==> config.mk <==
export PLATFORM = asap7
export DESIGN_NAME = gpio_pwm_out_core
export DESIGN_NICKNAME = d
export VERILOG_FILES = /design/src/rtl/gpio_pwm_out_core.sv
export SDC_FILE = /design/constraint.sdc
export NUM_CORES = 1
export LEC_CHECK = 0
export ABC_AREA = 1
export BUFFER_PORTS_ARGS = -buffer_cell BUFx3_ASAP7_75t_R
export CORE_MARGIN = 1.2
export CORE_UTILIZATION = 40
export CORNER = BC
export CTS_BUF_LIST = BUFx4_ASAP7_75t_R
export CTS_CLUSTER_SIZE = 16
export DETAILED_ROUTE_END_ITERATION = 6
export GPL_TIMING_DRIVEN = 0
export SLEW_MARGIN = 20
export SYNTH_ARGS = -nofsm -noshare
export SYNTH_HDL_FRONTEND = slang
export SYNTH_SLANG_ARGS = --single-unit
==> constraint.sdc <==
# times in ps, capacitances in fF
create_clock -name clk -period 1080 [get_ports clk]
set_clock_uncertainty 15 [all_clocks]
set_input_delay 162 -clock clk [delete_from_list [all_inputs] [get_ports clk]]
set_output_delay 162 -clock clk [all_outputs]
set_load 5 [all_outputs]
==> src/rtl/gpio_pwm_out_core.sv <==
// Slot-bus output core: per-channel static/PWM select, atomic set/clear, readback,
// and a shared prescaled PWM timebase whose duty values are shadowed per period.
module gpio_pwm_out_core #(
  parameter int DATA_WIDTH     = 16,
  parameter int PWM_RES        = 8,
  parameter int PRESCALE_WIDTH = 16
) (
  input  logic                  clk,
  input  logic                  reset,
  input  logic                  cs,
  input  logic                  read,
  input  logic                  write,
  input  logic [4:0]            reg_addr,
  input  logic [31:0]           wr_data,
  output logic [31:0]           rd_data,
  output logic [DATA_WIDTH-1:0] data_out
);

  localparam logic [4:0] ADDR_OUT  = 5'h00;
  localparam logic [4:0] ADDR_SET  = 5'h01;
  localparam logic [4:0] ADDR_CLR  = 5'h02;
  localparam logic [4:0] ADDR_MODE = 5'h03;
  localparam logic [4:0] ADDR_PSC  = 5'h04;
  localparam logic [4:0] ADDR_PINS = 5'h05;
  localparam int         DUTY_BASE = 16;

  logic [DATA_WIDTH-1:0]     out_q, out_d;
  logic [DATA_WIDTH-1:0]     mode_q, mode_d;
  logic [PRESCALE_WIDTH-1:0] psc_q, psc_d;
  logic [PRESCALE_WIDTH-1:0] psc_cnt_q, psc_cnt_d;
  logic [PWM_RES-1:0]        pwm_cnt_q, pwm_cnt_d;
  logic [PWM_RES:0]          duty_q   [DATA_WIDTH];
  logic [PWM_RES:0]          duty_d   [DATA_WIDTH];
  logic [PWM_RES:0]          shadow_q [DATA_WIDTH];
  logic [PWM_RES:0]          shadow_d [DATA_WIDTH];
  logic [DATA_WIDTH-1:0]     data_out_q, data_out_d;

  logic                      wr_en_s;
  logic                      tick_s;
  logic                      wrap_s;
  logic [DATA_WIDTH-1:0]     level_s;
  logic [31:0]               rd_data_s;
  logic                      bus_unused_s;

  assign wr_en_s      = cs && write;
  assign tick_s       = (psc_cnt_q == psc_q);
  assign wrap_s       = tick_s && (pwm_cnt_q == {PWM_RES{1'b1}});
  // read strobe is only a bus qualifier; upper write-data bits have no storage
  assign bus_unused_s = ^{read, wr_data};

  // Next-state: timebase advance, period-start shadow reload, then register writes
  always_comb begin
    out_d     = out_q;
    mode_d    = mode_q;
    psc_d     = psc_q;
    psc_cnt_d = psc_cnt_q;
    pwm_cnt_d = pwm_cnt_q;
    duty_d    = duty_q;
    shadow_d  = shadow_q;

    if (tick_s) begin
      psc_cnt_d = '0;
      pwm_cnt_d = pwm_cnt_q + PWM_RES'(1);
      shadow_d  = wrap_s ? duty_q : shadow_q;
    end else begin
      psc_cnt_d = psc_cnt_q + PRESCALE_WIDTH'(1);
    end

    if (wr_en_s) begin
      case (reg_addr)
        ADDR_OUT:  out_d  = wr_data[DATA_WIDTH-1:0];
        ADDR_SET:  out_d  = out_q | wr_data[DATA_WIDTH-1:0];
        ADDR_CLR:  out_d  = out_q & ~wr_data[DATA_WIDTH-1:0];
        ADDR_MODE: mode_d = wr_data[DATA_WIDTH-1:0];
        ADDR_PSC: begin
          // new divisor restarts the period with fresh duties
          psc_d     = wr_data[PRESCALE_WIDTH-1:0];
          psc_cnt_d = '0;
          pwm_cnt_d = '0;
          shadow_d  = duty_q;
        end
        default: begin
          for (int i = 0; i < DATA_WIDTH; i++) begin
            duty_d[i] = (reg_addr == 5'(DUTY_BASE + i)) ? wr_data[PWM_RES:0] : duty_q[i];
          end
        end
      endcase
    end else begin
      out_d = out_q;
    end
  end

  // PWM compare and static/PWM output select
  always_comb begin
    level_s = '0;
    for (int i = 0; i < DATA_WIDTH; i++) begin
      level_s[i] = ({1'b0, pwm_cnt_q} < shadow_q[i]);
    end
    data_out_d = (mode_q & level_s) | (~mode_q & out_q);
  end

  // Register readback mux, side-effect free
  always_comb begin
    rd_data_s = 32'h0000_0000;
    case (reg_addr)
      ADDR_OUT:  rd_data_s = 32'(out_q);
      ADDR_MODE: rd_data_s = 32'(mode_q);
      ADDR_PSC:  rd_data_s = 32'(psc_q);
      ADDR_PINS: rd_data_s = 32'(data_out_q);
      default: begin
        for (int i = 0; i < DATA_WIDTH; i++) begin
          rd_data_s = (reg_addr == 5'(DUTY_BASE + i)) ? 32'(duty_q[i]) : rd_data_s;
        end
      end
    endcase
  end

  // State registers
  always_ff @(posedge clk or posedge reset) begin
    if (reset) begin
      out_q      <= '0;
      mode_q     <= '0;
      psc_q      <= '0;
      psc_cnt_q  <= '0;
      pwm_cnt_q  <= '0;
      data_out_q <= '0;
      for (int i = 0; i < DATA_WIDTH; i++) begin
        duty_q[i]   <= '0;
        shadow_q[i] <= '0;
      end
    end else begin
      out_q      <= out_d;
      mode_q     <= mode_d;
      psc_q      <= psc_d;
      psc_cnt_q  <= psc_cnt_d;
      pwm_cnt_q  <= pwm_cnt_d;
      data_out_q <= data_out_d;
      duty_q     <= duty_d;
      shadow_q   <= shadow_d;
    end
  end

  assign rd_data  = rd_data_s;
  assign data_out = data_out_q;

endmodule

==> results of run 1 <==
-- report_power, final --
group,switching [uW],leakage [uW],internal [uW]
Sequential,79.8,0.0426,549
Clock,202,0.00842,235
Combinational,333,0.155,211
-- through the flow --
stage               setup WS, ps  hold slack [ps]  power [uW]  utilization
floorplan                  182.1            22.35        1097            -
global placement          -107.2            23.29        1187       0.4390
detailed placement         480.2            23.50        1179       0.4424
CTS                        479.4            21.88        1609       0.4558
global route               468.3            23.16        1658       0.4558
finish                     474.4            21.35        1611       0.4558
-- worst min-delay path by stage --
stage | from | end | slack, ps | cells after the start
floorplan | out_q[11]$_DFFE_PP0P_ | data_out[11]$_DFF_PP0_ | 22 | 1
global placement | out_q[14]$_DFFE_PP0P_ | data_out[14]$_DFF_PP0_ | 23 | 1
detailed placement | out_q[13]$_DFFE_PP0P_ | data_out[13]$_DFF_PP0_ | 24 | 1
CTS | out_q[12]$_DFFE_PP0P_ | data_out[12]$_DFF_PP0_ | 22 | 1
global route | out_q[12]$_DFFE_PP0P_ | data_out[12]$_DFF_PP0_ | 23 | 1
finish | out_q[12]$_DFFE_PP0P_ | data_out[12]$_DFF_PP0_ | 21 | 1
-- registers in the layout (all words and copies together) (netlist names) --
signal,count
duty_q,144
data_out,16
psc_cnt_q,16
psc_q,16
pwm_cnt_q,8
shadow_q,144
out_q,16
mode_q,16
-- critical path: cells and delay by family --
| family | cells | cell delay, ps |
|---|---|---|
| AO/OA/AOI/OAI | 5 | 75 |
| buffers and inverters | 3 | 40 |
| AND/OR/NAND/NOR | 6 | 134 |
-- kinds of logic (layout without fill, tap and decap cells) --
| kind of cell | after synthesis | count (layout) | share of synthesized area |
|---|---|---|---|
| XOR/XNOR | 32 | 32 | 0.01547 |
| AO/OA/AOI/OAI | 641 | 641 | 0.2014 |
| other | 2 | 392 | 0.0002536 |
| adder cells (fa/ha/maj) | 26 | 26 | 0.009892 |
| AND/OR/NAND/NOR | 782 | 782 | 0.2599 |
| flip-flops | 376 | 376 | 0.4133 |
| buffers and inverters | 572 | 751 | 0.09985 |
-- routing by layer --
layer | vias up | global-route usage
M7 | - | 0
M6 | 0 | 0
M5 | 2 | 0.01915
M4 | 191 | 0.03652
M3 | 1735 | 0.2447
M2 | 14298 | 0.2721
M1 | 8439 | -
-- layout by cell type (no fill, tap or decap), types with 13 or more instances in the layout --
cell type / netlist / routed
AO22x1: 31 / 31
NAND3x1: 106 / 106
AO32x1: 28 / 28
OA21x2: 27 / 27
AOI22x1: 45 / 45
TIEHIx1: 1 / 376
BUFx3: 31 / 86
AO221x1: 18 / 18
NOR2x1: 244 / 244
AND3x1: 45 / 45
XOR2x2: 15 / 15
DFFASRHQNx1: 376 / 376
MAJx2: 26 / 26
NAND2x1: 259 / 259
INVx1: 408 / 407
AOI21x1: 21 / 21
OAI21x1: 180 / 180
NAND3x2: 51 / 51
BUFx4: 0 / 107
BUFx6f: 19 / 19
XNOR2x1: 13 / 13
BUFx2: 94 / 94
AND2x2: 25 / 25
TIELOx1: 1 / 16
NAND2x2: 26 / 26
AO21x1: 268 / 268
OAI22x1: 13 / 13
-- area by class of cell --
| type | instances | area share |
|---|---|---|
| Multi-Input combinational cell | 1481 | 0.4315 |
| Sequential cell | 376 | 0.3664 |
| Inverter | 411 | 0.04663 |
| Tie cell | 392 | 0.04408 |
| Buffer | 161 | 0.04198 |
| Clock buffer | 107 | 0.02807 |
| Tap cell | 271 | 0.02032 |
| Timing Repair Buffer | 64 | 0.01979 |
| Clock inverter | 8 | 0.001237 |
==> impl_results.md, run 1 <==
- Vert. Die Dim: between 30 and 40 um
- Largest net degree at the start of global routing: 48
- Final Cell Area: around 390 um^2
- Post-CTS Setup Inserts: 0
- Die ar.: about 1000 um^2
- Overflow after GRT: 0
- 1st-iter DRT viols: 531
- M4 WL: between 1000 and 1500 um
- Post-CTS sizing: 0
- Share of cells above drive strength 1: 0.1790
- Antenna cells: 0
- Top post-synthesis cells by count: 408 x INVx1, 376 x DFFASRHQNx1, 268 x AO21x1, 259 x NAND2x1, 244 x NOR2x1
- Total negative slack: 0 ps
- Most frequent cell after synthesis: INVx1
- Setup slack, reg-to-reg: ~740 ps
- Largest cells by area after synthesis: DFFASRHQNx1 41%, AO21x1 6.8%, NAND2x1 6.6%, NOR2x1 6.2%, OAI21x1 6.1%
- CP max FO: 10
- Drt total wl: 9929 um
- Most area-hungry cell type in the Yosys netlist: DFFASRHQNx1
- Global-route wire length before repair: 14090 um
- Number of global-route vias before repair: about 22000
- Post-DRT Antenna Nets: 0
- CP Class: in2out
- DP Wirelength: between 7000 and 8000 um
- # IOs: 90
- Area share of the largest cell type after synthesis: 0.4133
- Worst r2r path cells: 14
- CTS tree: built
- Multi-input logic area: between 150 and 200 um^2
- H-tree depth: 3
- Post-synthesis sequential area ratio: 0.4133
- Initial Util: 0.4041
- Worst vdd ir: roughly 0.96 mV
- P_leak: roughly 0.21 uW
- Reg2reg start: psc_cnt_q[13]$_DFF_PP0_
- Worst-Skew Late Latency: approximately 80 ps
- R2r endpoint: shadow_q[72]$_DFF_PP0_
- Detailed-router iteration count before antenna repair: 6
- Async SR Flop Fraction: 1.000
- Mean Syn Cell Area: 0.1419 um^2
- Worst EP required: about 900 ps
- Vias per inst: around 7.5
- Ys flop type: DFFASRHQNx1
- Finished Layout Cells: approximately 3300
- Tot GR Track Use: 0.1175
- Delay of the slowest cell on the worst path: approximately 47 ps
- Num CTS Buffers: 70
- Yosys reg bits: 376
- CP Cell Sequence: BUFx3 -> INVx1 -> NOR2x1 -> NAND2x1 -> NOR2x1 -> AOI22x1 -> NAND2x1 -> OAI21x1 -> NAND3x1 -> AOI21x1 -> OAI21x1 -> NOR2x1 -> OAI21x1 -> BUFx3
- CTS clk-pin slew, worst paths: 13 ps
- Final setup fails: 0
- CTS Sinks: ~380
- Syn Std Cell Area: 344.9 um^2
- CTS Buffer Depth: 3
- Root Driver: BUFx4
- Max-slew violation count: 0
- Top routing layer in use: M6
- Crit end category: output pin
- Row count: 108
- Status: completed
- Power Density: ~4100 nW/um^2
- Synth unique cells: 44
- Hold WC Path Type: reg2reg
- Critical Path Sink: rd_data[2]
- CP Data Arrival Time: 429 ps
- Wire per inst: 3.035 um
- Placer congestion estimate: 0.6076
- Dpl cell area: about 380 um^2
- Max-cap violations: 0
- Syn-to-layout area delta: 12.78%
- M3 WL: 4960 um
- Chip Width: about 32 um
- DP Cell Count: 3156
- Post-Syn Instances: about 2400
- Crit path max-delay cell type: NOR2x1
- Slew @ Worst Pin: between 100 and 150 ps
- Tmin final: 605.6 ps
- YS warnings: 1
- Nets@finish: between 2000 and 3000
- Setup crit start: reg_addr[1]
- Startpoint type of the worst setup path: primary input
- Hold buffer count at cts: 0
- Period utilization: 0.5607
- # fillers: 4383
- Slew headroom: 0.6292
- Fmax: approximately 1700 MHz
- Unrepaired setup endpoints after global routing: no
- Final Hold Fails: 0
- Core Box Area: 853.5 um^2
- Seq. cell area: about 140 um^2
- Vias: 24665
- M2 Wirelength: around 3500 um
- Post-route DRC: 0
- Number of port buffers: 55
No activity file was read; power rests on OpenSTA's default activity.
==> inputs of run 2 (changes only) <==
==> constraint.sdc (replaced) <==
# times in ps, capacitances in fF
create_clock -name clk -period 620 [get_ports clk]
set_clock_uncertainty 15 [all_clocks]
set_input_delay 93 -clock clk [delete_from_list [all_inputs] [get_ports clk]]
set_output_delay 93 -clock clk [all_outputs]
set_load 5 [all_outputs]
==> impl_results.md, run 2 (synthesized netlist as in run 1, its figures left out) <==
- Status: completed (unchanged)
- Num CTS Buffers: 70 (unchanged)
- Util after Layout: 0.4543 (was 0.4558)
- P_leak: 0.2047 uW (was 0.2060 uW)
- M4 WL: 1159 um (was 1260 um)
- Final Hold Fails: 0 (unchanged)
- Slew @ Worst Pin: 236.5 ps (was 118.7 ps)
- Share of cells above drive strength 1: 0.1793 (was 0.1790)
- Number of global-route vias before repair: 21255 (was 21583)
- Worst r2r path cells: 14 (unchanged)
- Crit end category: output pin (unchanged)
- Slew headroom: 0.2611 (was 0.6292)
- Unrepaired setup endpoints after global routing: no (unchanged)
- CTS tree: built (unchanged)
- Row count: 108 (unchanged)
- Syn-to-layout area delta: 12.43% (was 12.78%)
- Number of port buffers: 55 (unchanged)
- CP Class: in2out (unchanged)
- Fin Hold WS: 14.75 ps (was 21.35 ps)
- Post-CTS sizing: 0 (unchanged)
- Largest regs: duty_q x144, shadow_q x144 (unchanged)
- CP top delay family: simple AND/OR/NAND/NOR gates (unchanged)
- Antenna cells: 0 (unchanged)
- Fmax: around 2100 MHz
- Chip Width: 31.76 um (unchanged)
- Hold path endpoint: out_q[15]$_DFFE_PP0P_ (was data_out[12]$_DFF_PP0_)
- Final setup fails: 0 (unchanged)
- PnR worst setup slack: 153.6 ps (was 474.4 ps)
- Post-route DRC: 0 (unchanged)
- Hold buffer count at cts: 0 (unchanged)
- Nets@finish: 2996 (was 2999)
- Wire per inst: 3.025 um (was 3.035 um)
- Core Box Area: 853.5 um^2 (unchanged)
- Overflow after GRT: 0 (unchanged)
- DP Wirelength: 7254 um (was 7349 um)
- Leading cell type in the layout, fill and taps excluded: INVx1 (unchanged)
- Drt total wl: 9899 um (was 9929 um)
- 1st-iter DRT viols: 707 (was 531)
- Delay of the slowest cell on the worst path: 45 ps (was 47 ps)
- Vias: 24544 (was 24665)
- Hold wc startpoint: wr_data[15] (was out_q[12]$_DFFE_PP0P_)
- # IOs: 90 (unchanged)
- Setup slack, reg-to-reg: 284 ps (was 738 ps)
- Tmin final: between 400 and 500 ps
- Crit path max-delay cell type: NOR2x1 (unchanged)
- Vias per inst: 7.501 (was 7.541)
- Placer congestion estimate: 0.6044 (was 0.6076)
- R2r endpoint: shadow_q[116]$_DFF_PP0_ (was shadow_q[72]$_DFF_PP0_)
- Worst Hold Depth: 2 (was 1)
- Reg2reg start: psc_cnt_q[1]$_DFF_PP0_ (was psc_cnt_q[13]$_DFF_PP0_)
- CP Data Arrival Time: 358 ps (was 429 ps)
- Global-route wire length before repair: 13980 um (was 14090 um)
- CTS clk-pin slew, worst paths: 13 ps (about the same)
- Period utilization: 0.7523
- M2 Wirelength: 3616 um (was 3515 um)
- H-tree depth: 3 (unchanged)
- Detailed-router iteration count before antenna repair: 4 (was 6)
- CTS Buffer Depth: 3 (unchanged)
- CTS Sinks: 376 (unchanged)
- Startpoint type of the worst setup path: primary input (unchanged)
- Initial Util: 0.4041 (unchanged)
- Post-CTS Setup Inserts: 0 (unchanged)
- CP Cell Sequence: BUFx3 -> INVx1 -> NOR2x1 -> NAND2x1 -> NOR2x1 -> AOI22x1 -> NAND2x1 -> OAI21x1 -> NAND3x1 -> AOI21x1 -> OAI21x1 -> NOR2x1 -> OAI21x1 -> BUFx3 (unchanged)
- Commonest cells after routing, fill and taps aside: 407 x INVx1, 376 x DFFASRHQNx1, 376 x TIEHIx1, 268 x AO21x1, 259 x NAND2x1 (unchanged)
- Die ar.: 1009 um^2 (unchanged)
- Tot GR Track Use: 0.1168 (was 0.1175)
- Worst-Skew Late Latency: 79 ps (was 80 ps)
- WP buf/inv: 3 (unchanged)
- Post-place setup slack: 159.6 ps (was 480.2 ps)
- Max-slew violation count: 0 (unchanged)
- Worst EP required: 512 ps (was 903 ps)
- Power Density: 7203 nW/um^2 (was 4141 nW/um^2)
- Max-cap violations: 0 (unchanged)
- CP max FO: 10 (unchanged)
- Root Driver: BUFx4 (unchanged)
- M3 WL: 4911 um (was 4960 um)
- Hold WC Path Type: in2reg (was reg2reg)
- Largest net degree at the start of global routing: 80 (was 48)
- Worst vdd ir: 1.434 mV (was 0.9601 mV)
- Vert. Die Dim: 31.76 um (unchanged)
- Post-DRT Antenna Nets: 0 (unchanged)
run 2: changes by cell type in the layout (fill, tap and decap cells not counted), sizes merged:
cell,before,now
BUF,332,322
INV,419,430
run 2: power by group:
group | switching (uW) | leakage (uW) | internal (uW) | total, uW
sequential | 139 | 0.0426 | 957 | 1100
clock | 363 | 0.00826 | 389 | 753
combinational | 579 | 0.154 | 365 | 944
total | 1080 | 0.205 | 1710 | 2790
run 2: layout make-up:
type                            instances  area (um^2)
Tie cell                              392        17.15
Inverter                              411        18.18
Timing Repair Buffer                   61        6.488
Clock inverter                         19        1.137
Buffer                                161        16.33
Fill cell                            4294        465.7
Clock buffer                          100        10.21
Tap cell                              271        7.902
Multi-Input combinational cell       1481        167.8
Sequential cell                       376        142.5
run 2: metrics by stage:
stage	setup TNS (ps)	std cells	power (uW)	cell area, um^2
floorplan	0	2821	1900	362.0
global placement	-1892	3147	2052	374.7
detailed placement	0	3152	2048	376.3
CTS	0	3271	2792	387.7
global route	0	3272	2880	387.8
finish	0	3272	2793	387.8
run 2: how the worst max path moves through the flow:
stage / startpoint / end / slack, ps / depth (start not counted)
6_report: reg_addr[1] / rd_data[0] / 154 / 14
3_3_place_gp: reset / duty_q[49]$_DFFE_PP0P_ / -22 / 2
3_5_place_dp: reg_addr[1] / rd_data[2] / 160 / 14
2_1_floorplan: reset / data_out[0]$_DFF_PP0_ / 155 / 1
5_1_grt: reg_addr[1] / rd_data[0] / 149 / 14
4_1_cts: reg_addr[1] / rd_data[2] / 159 / 14
run 2: routing by layer:
layer | share of wire | GRT usage | vias up
M6 | 0.00030 | 0 | 0
M1 | - | - | 8441
M4 | 0.12 | 0.02989 | 182
M5 | 0.021 | 0.02133 | 2
M2 | 0.37 | 0.2769 | 14188
M3 | 0.50 | 0.2412 | 1731
M7 | 0 | 0 | -
==> inputs of run 3 (changes only) <==
==> constraint.sdc (replaced) <==
# times in ps, capacitances in fF
create_clock -name clk -period 430 [get_ports clk]
set_clock_uncertainty 15 [all_clocks]
set_input_delay 64.5 -clock clk [delete_from_list [all_inputs] [get_ports clk]]
set_output_delay 64.5 -clock clk [all_outputs]
set_load 5 [all_outputs]
==> impl_results.md, run 3 (synthesized netlist as in run 1, its figures left out) <==
- Status: completed (unchanged)
- CTS clk-pin slew, worst paths: 13 ps (about the same)
- Vias per inst: 7.540 (was 7.501)
- Slew headroom: 0.02418 (was 0.2611)
- Post-place setup slack: 26.33 ps (was 159.6 ps)
- Crit path max-delay cell type: BUFx2 (was NOR2x1)
- Num CTS Buffers: 69 (was 70)
- M3 Track Usage GR: 0.2457 (was 0.2412)
- Power Density: 10330 nW/um^2 (was 7203 nW/um^2)
- Crit end category: output pin (unchanged)
- 1st-iter DRT viols: 605 (was 707)
- P_leak: 0.2061 uW (was 0.2047 uW)
- PnR worst setup slack: 22.88 ps (was 153.6 ps)
- Commonest cells after routing, fill and taps aside: 407 x INVx1, 376 x DFFASRHQNx1, 376 x TIEHIx1, 268 x AO21x1, 259 x NAND2x1 (unchanged)
- Die ar.: 1009 um^2 (unchanged)
- WP buf/inv: 4 (was 3)
- CTS Sinks: 376 (unchanged)
- Chip Width: 31.76 um (unchanged)
- Worst vdd ir: 2.099 mV (was 1.434 mV)
- Core Box Area: 853.5 um^2 (unchanged)
- Root Driver: BUFx4 (unchanged)
- Max-cap violations: 0 (unchanged)
- Worst path depth: 14 (unchanged)
- CP Data Arrival Time: 328 ps (was 358 ps)
- DP Wirelength: 7261 um (was 7254 um)
- Placer congestion estimate: 0.6101 (was 0.6044)
- Slew @ Worst Pin: 312.3 ps (was 236.5 ps)
- Share of cells above drive strength 1: 0.1852 (was 0.1793)
- Largest regs: duty_q x144, shadow_q x144 (unchanged)
- Post-CTS Setup Inserts: 0 (unchanged)
- Tot GR Track Use: 0.1181 (was 0.1168)
- Delay of the slowest cell on the worst path: 39 ps (was 45 ps)
- Wire per inst: 3.028 um (was 3.025 um)
- M2 Track Usage GR: 0.2739 (was 0.2769)
- Largest net degree at the start of global routing: 115 (was 80)
- Row count: 108 (unchanged)
- Leading cell type in the layout, fill and taps excluded: INVx1 (unchanged)
- CP Class: in2out (unchanged)
- Vert. Die Dim: 31.76 um (unchanged)
- H-tree depth: 3 (unchanged)
- # IOs: 90 (unchanged)
- Post-route DRC: 0 (unchanged)
- Tmin final: roughly 400 ps
- Final Hold Fails: 0 (unchanged)
- Drt total wl: 9974 um (was 9899 um)
- Period utilization: 0.9468
- Unrepaired setup endpoints after global routing: no (unchanged)
- DP Cell Count: 3150 (was 3152)
- Number of global-route vias before repair: 21436 (was 21255)
- Vias: 24837 (was 24544)
- Detailed-router iteration count before antenna repair: 5 (was 4)
- Startpoint type of the worst setup path: primary input (unchanged)
- Worst-Skew Late Latency: 79 ps (about the same)
- Syn-to-layout area delta: 13.04% (was 12.43%)
- Worst r2r path cells: 14 (unchanged)
- Overflow after GRT: 0 (unchanged)
- Worst Hold Depth: 4 (was 2)
- Fmax: 2456 MHz
- M4 usage: 0.03652 (was 0.02989)
- CP Cell Sequence: BUFx3 -> INVx1 -> NOR2x1 -> NAND2x1 -> NOR2x1 -> BUFx2 -> NAND2x1 -> OAI21x1 -> NAND3x1 -> AOI21x1 -> OAI21x1 -> NOR2x1 -> OAI21x1 -> BUFx3 (was BUFx3 -> INVx1 -> NOR2x1 -> NAND2x1 -> NOR2x1 -> AOI22x1 -> NAND2x1 -> OAI21x1 -> NAND3x1 -> AOI21x1 -> OAI21x1 -> NOR2x1 -> OAI21x1 -> BUFx3)
- Worst EP required: 351 ps (was 512 ps)
- Number of port buffers: 55 (unchanged)
- Final setup fails: 0 (unchanged)
- Nets@finish: 3022 (was 2996)
- Initial Util: 0.4041 (unchanged)
- CTS tree: built (unchanged)
- CTS Buffer Depth: 3 (unchanged)
- Post-DRT Antenna Nets: 0 (unchanged)
- Global-route wire length before repair: 14160 um (was 13980 um)
- Hold WC Path Type: in2reg (unchanged)
- Layer with the highest usage: M2 (unchanged)
- Finished Layout Cells: 3294 (was 3272)
- CP top delay family: simple AND/OR/NAND/NOR gates (unchanged)
- Antenna cells: 0 (unchanged)
- CP max FO: 10 (unchanged)
- Max-slew violation count: 0 (unchanged)
[run 3: routing by layer]
layer / up-vias / wire (um)
M6: 0 / 0
M3: 1856 / 5011
M2: 14292 / 3475
M7: - / 0
M4: 206 / 1283
M1: 8481 / -
M5: 2 / 203
[run 3: final cells by class]
type,count,area [um^2]
multi-input combinational,1481,167.8
tap,271,7.902
inverter,411,18.25
clock buffer,100,10.21
fill,4364,463.6
tie,392,17.15
buffer,161,16.33
timing repair buffer,88,8.806
clock inverter,14,0.8456
sequential,376,142.5
[run 3: final timing paths]
path                       slack [ps]                  start                       to
hold reg to reg                    23   out_q[6]$_DFFE_PP0P_    data_out[6]$_DFF_PP0_
min in group asynchronous          10                  reset  shadow_q[110]$_DFF_PP0_
max in group asynchronous         174                  reset   duty_q[48]$_DFFE_PP0P_
hold / removal                      7            wr_data[13]    psc_q[13]$_DFFE_PP0P_
setup reg to reg                   90  psc_q[15]$_DFFE_PP0P_   shadow_q[73]$_DFF_PP0_
setup / recovery                   23            reg_addr[0]               rd_data[1]
[run 3: worst register-to-register path, stage delays in order (launching register included)]
cell	delay, ps
DFFASRHQNx1	59
XOR2x2	36
NOR2x1	8
NAND2x1	11
NOR2x1	12
NAND2x2	17
NOR3x2	17
NAND3x2	23
NOR3x2	18
AOI21x1	15
BUFx6f	21
BUFx12f	22
BUFx12f	25
OAI21x1	14
NAND2x2	11
[run 3: through the flow]
step                setup TNS (ps)  power (uW)  hold WS [ps]  cell area, um^2  utilization
floorplan                        0        2734         22.35            362.0            -
global placement             -1421        2950         22.97            374.7       0.4390
detailed placement               0        2953         24.05            376.0       0.4406
CTS                              0        4018       0.09309            389.1       0.4559
global route                     0        4147       0.05156            389.9       0.4568
finish                           0        4028         7.161            389.9       0.4568
[run 3: repair_timing]
item / CTS / global route
hold buffers: 28 / 0
resized for setup: 0 / 0
hold endpoints to repair: 111 / 0
endpoints found under the setup margin: 0 / 0
[run 3: report_power, final]
group          internal, uW  switching [uW]  leakage (uW)  total [uW]
logic                   532             838         0.155        1370
registers              1380             201        0.0426        1580
clock network           558             518       0.00810        1080
total                  2470            1560         0.206        4030
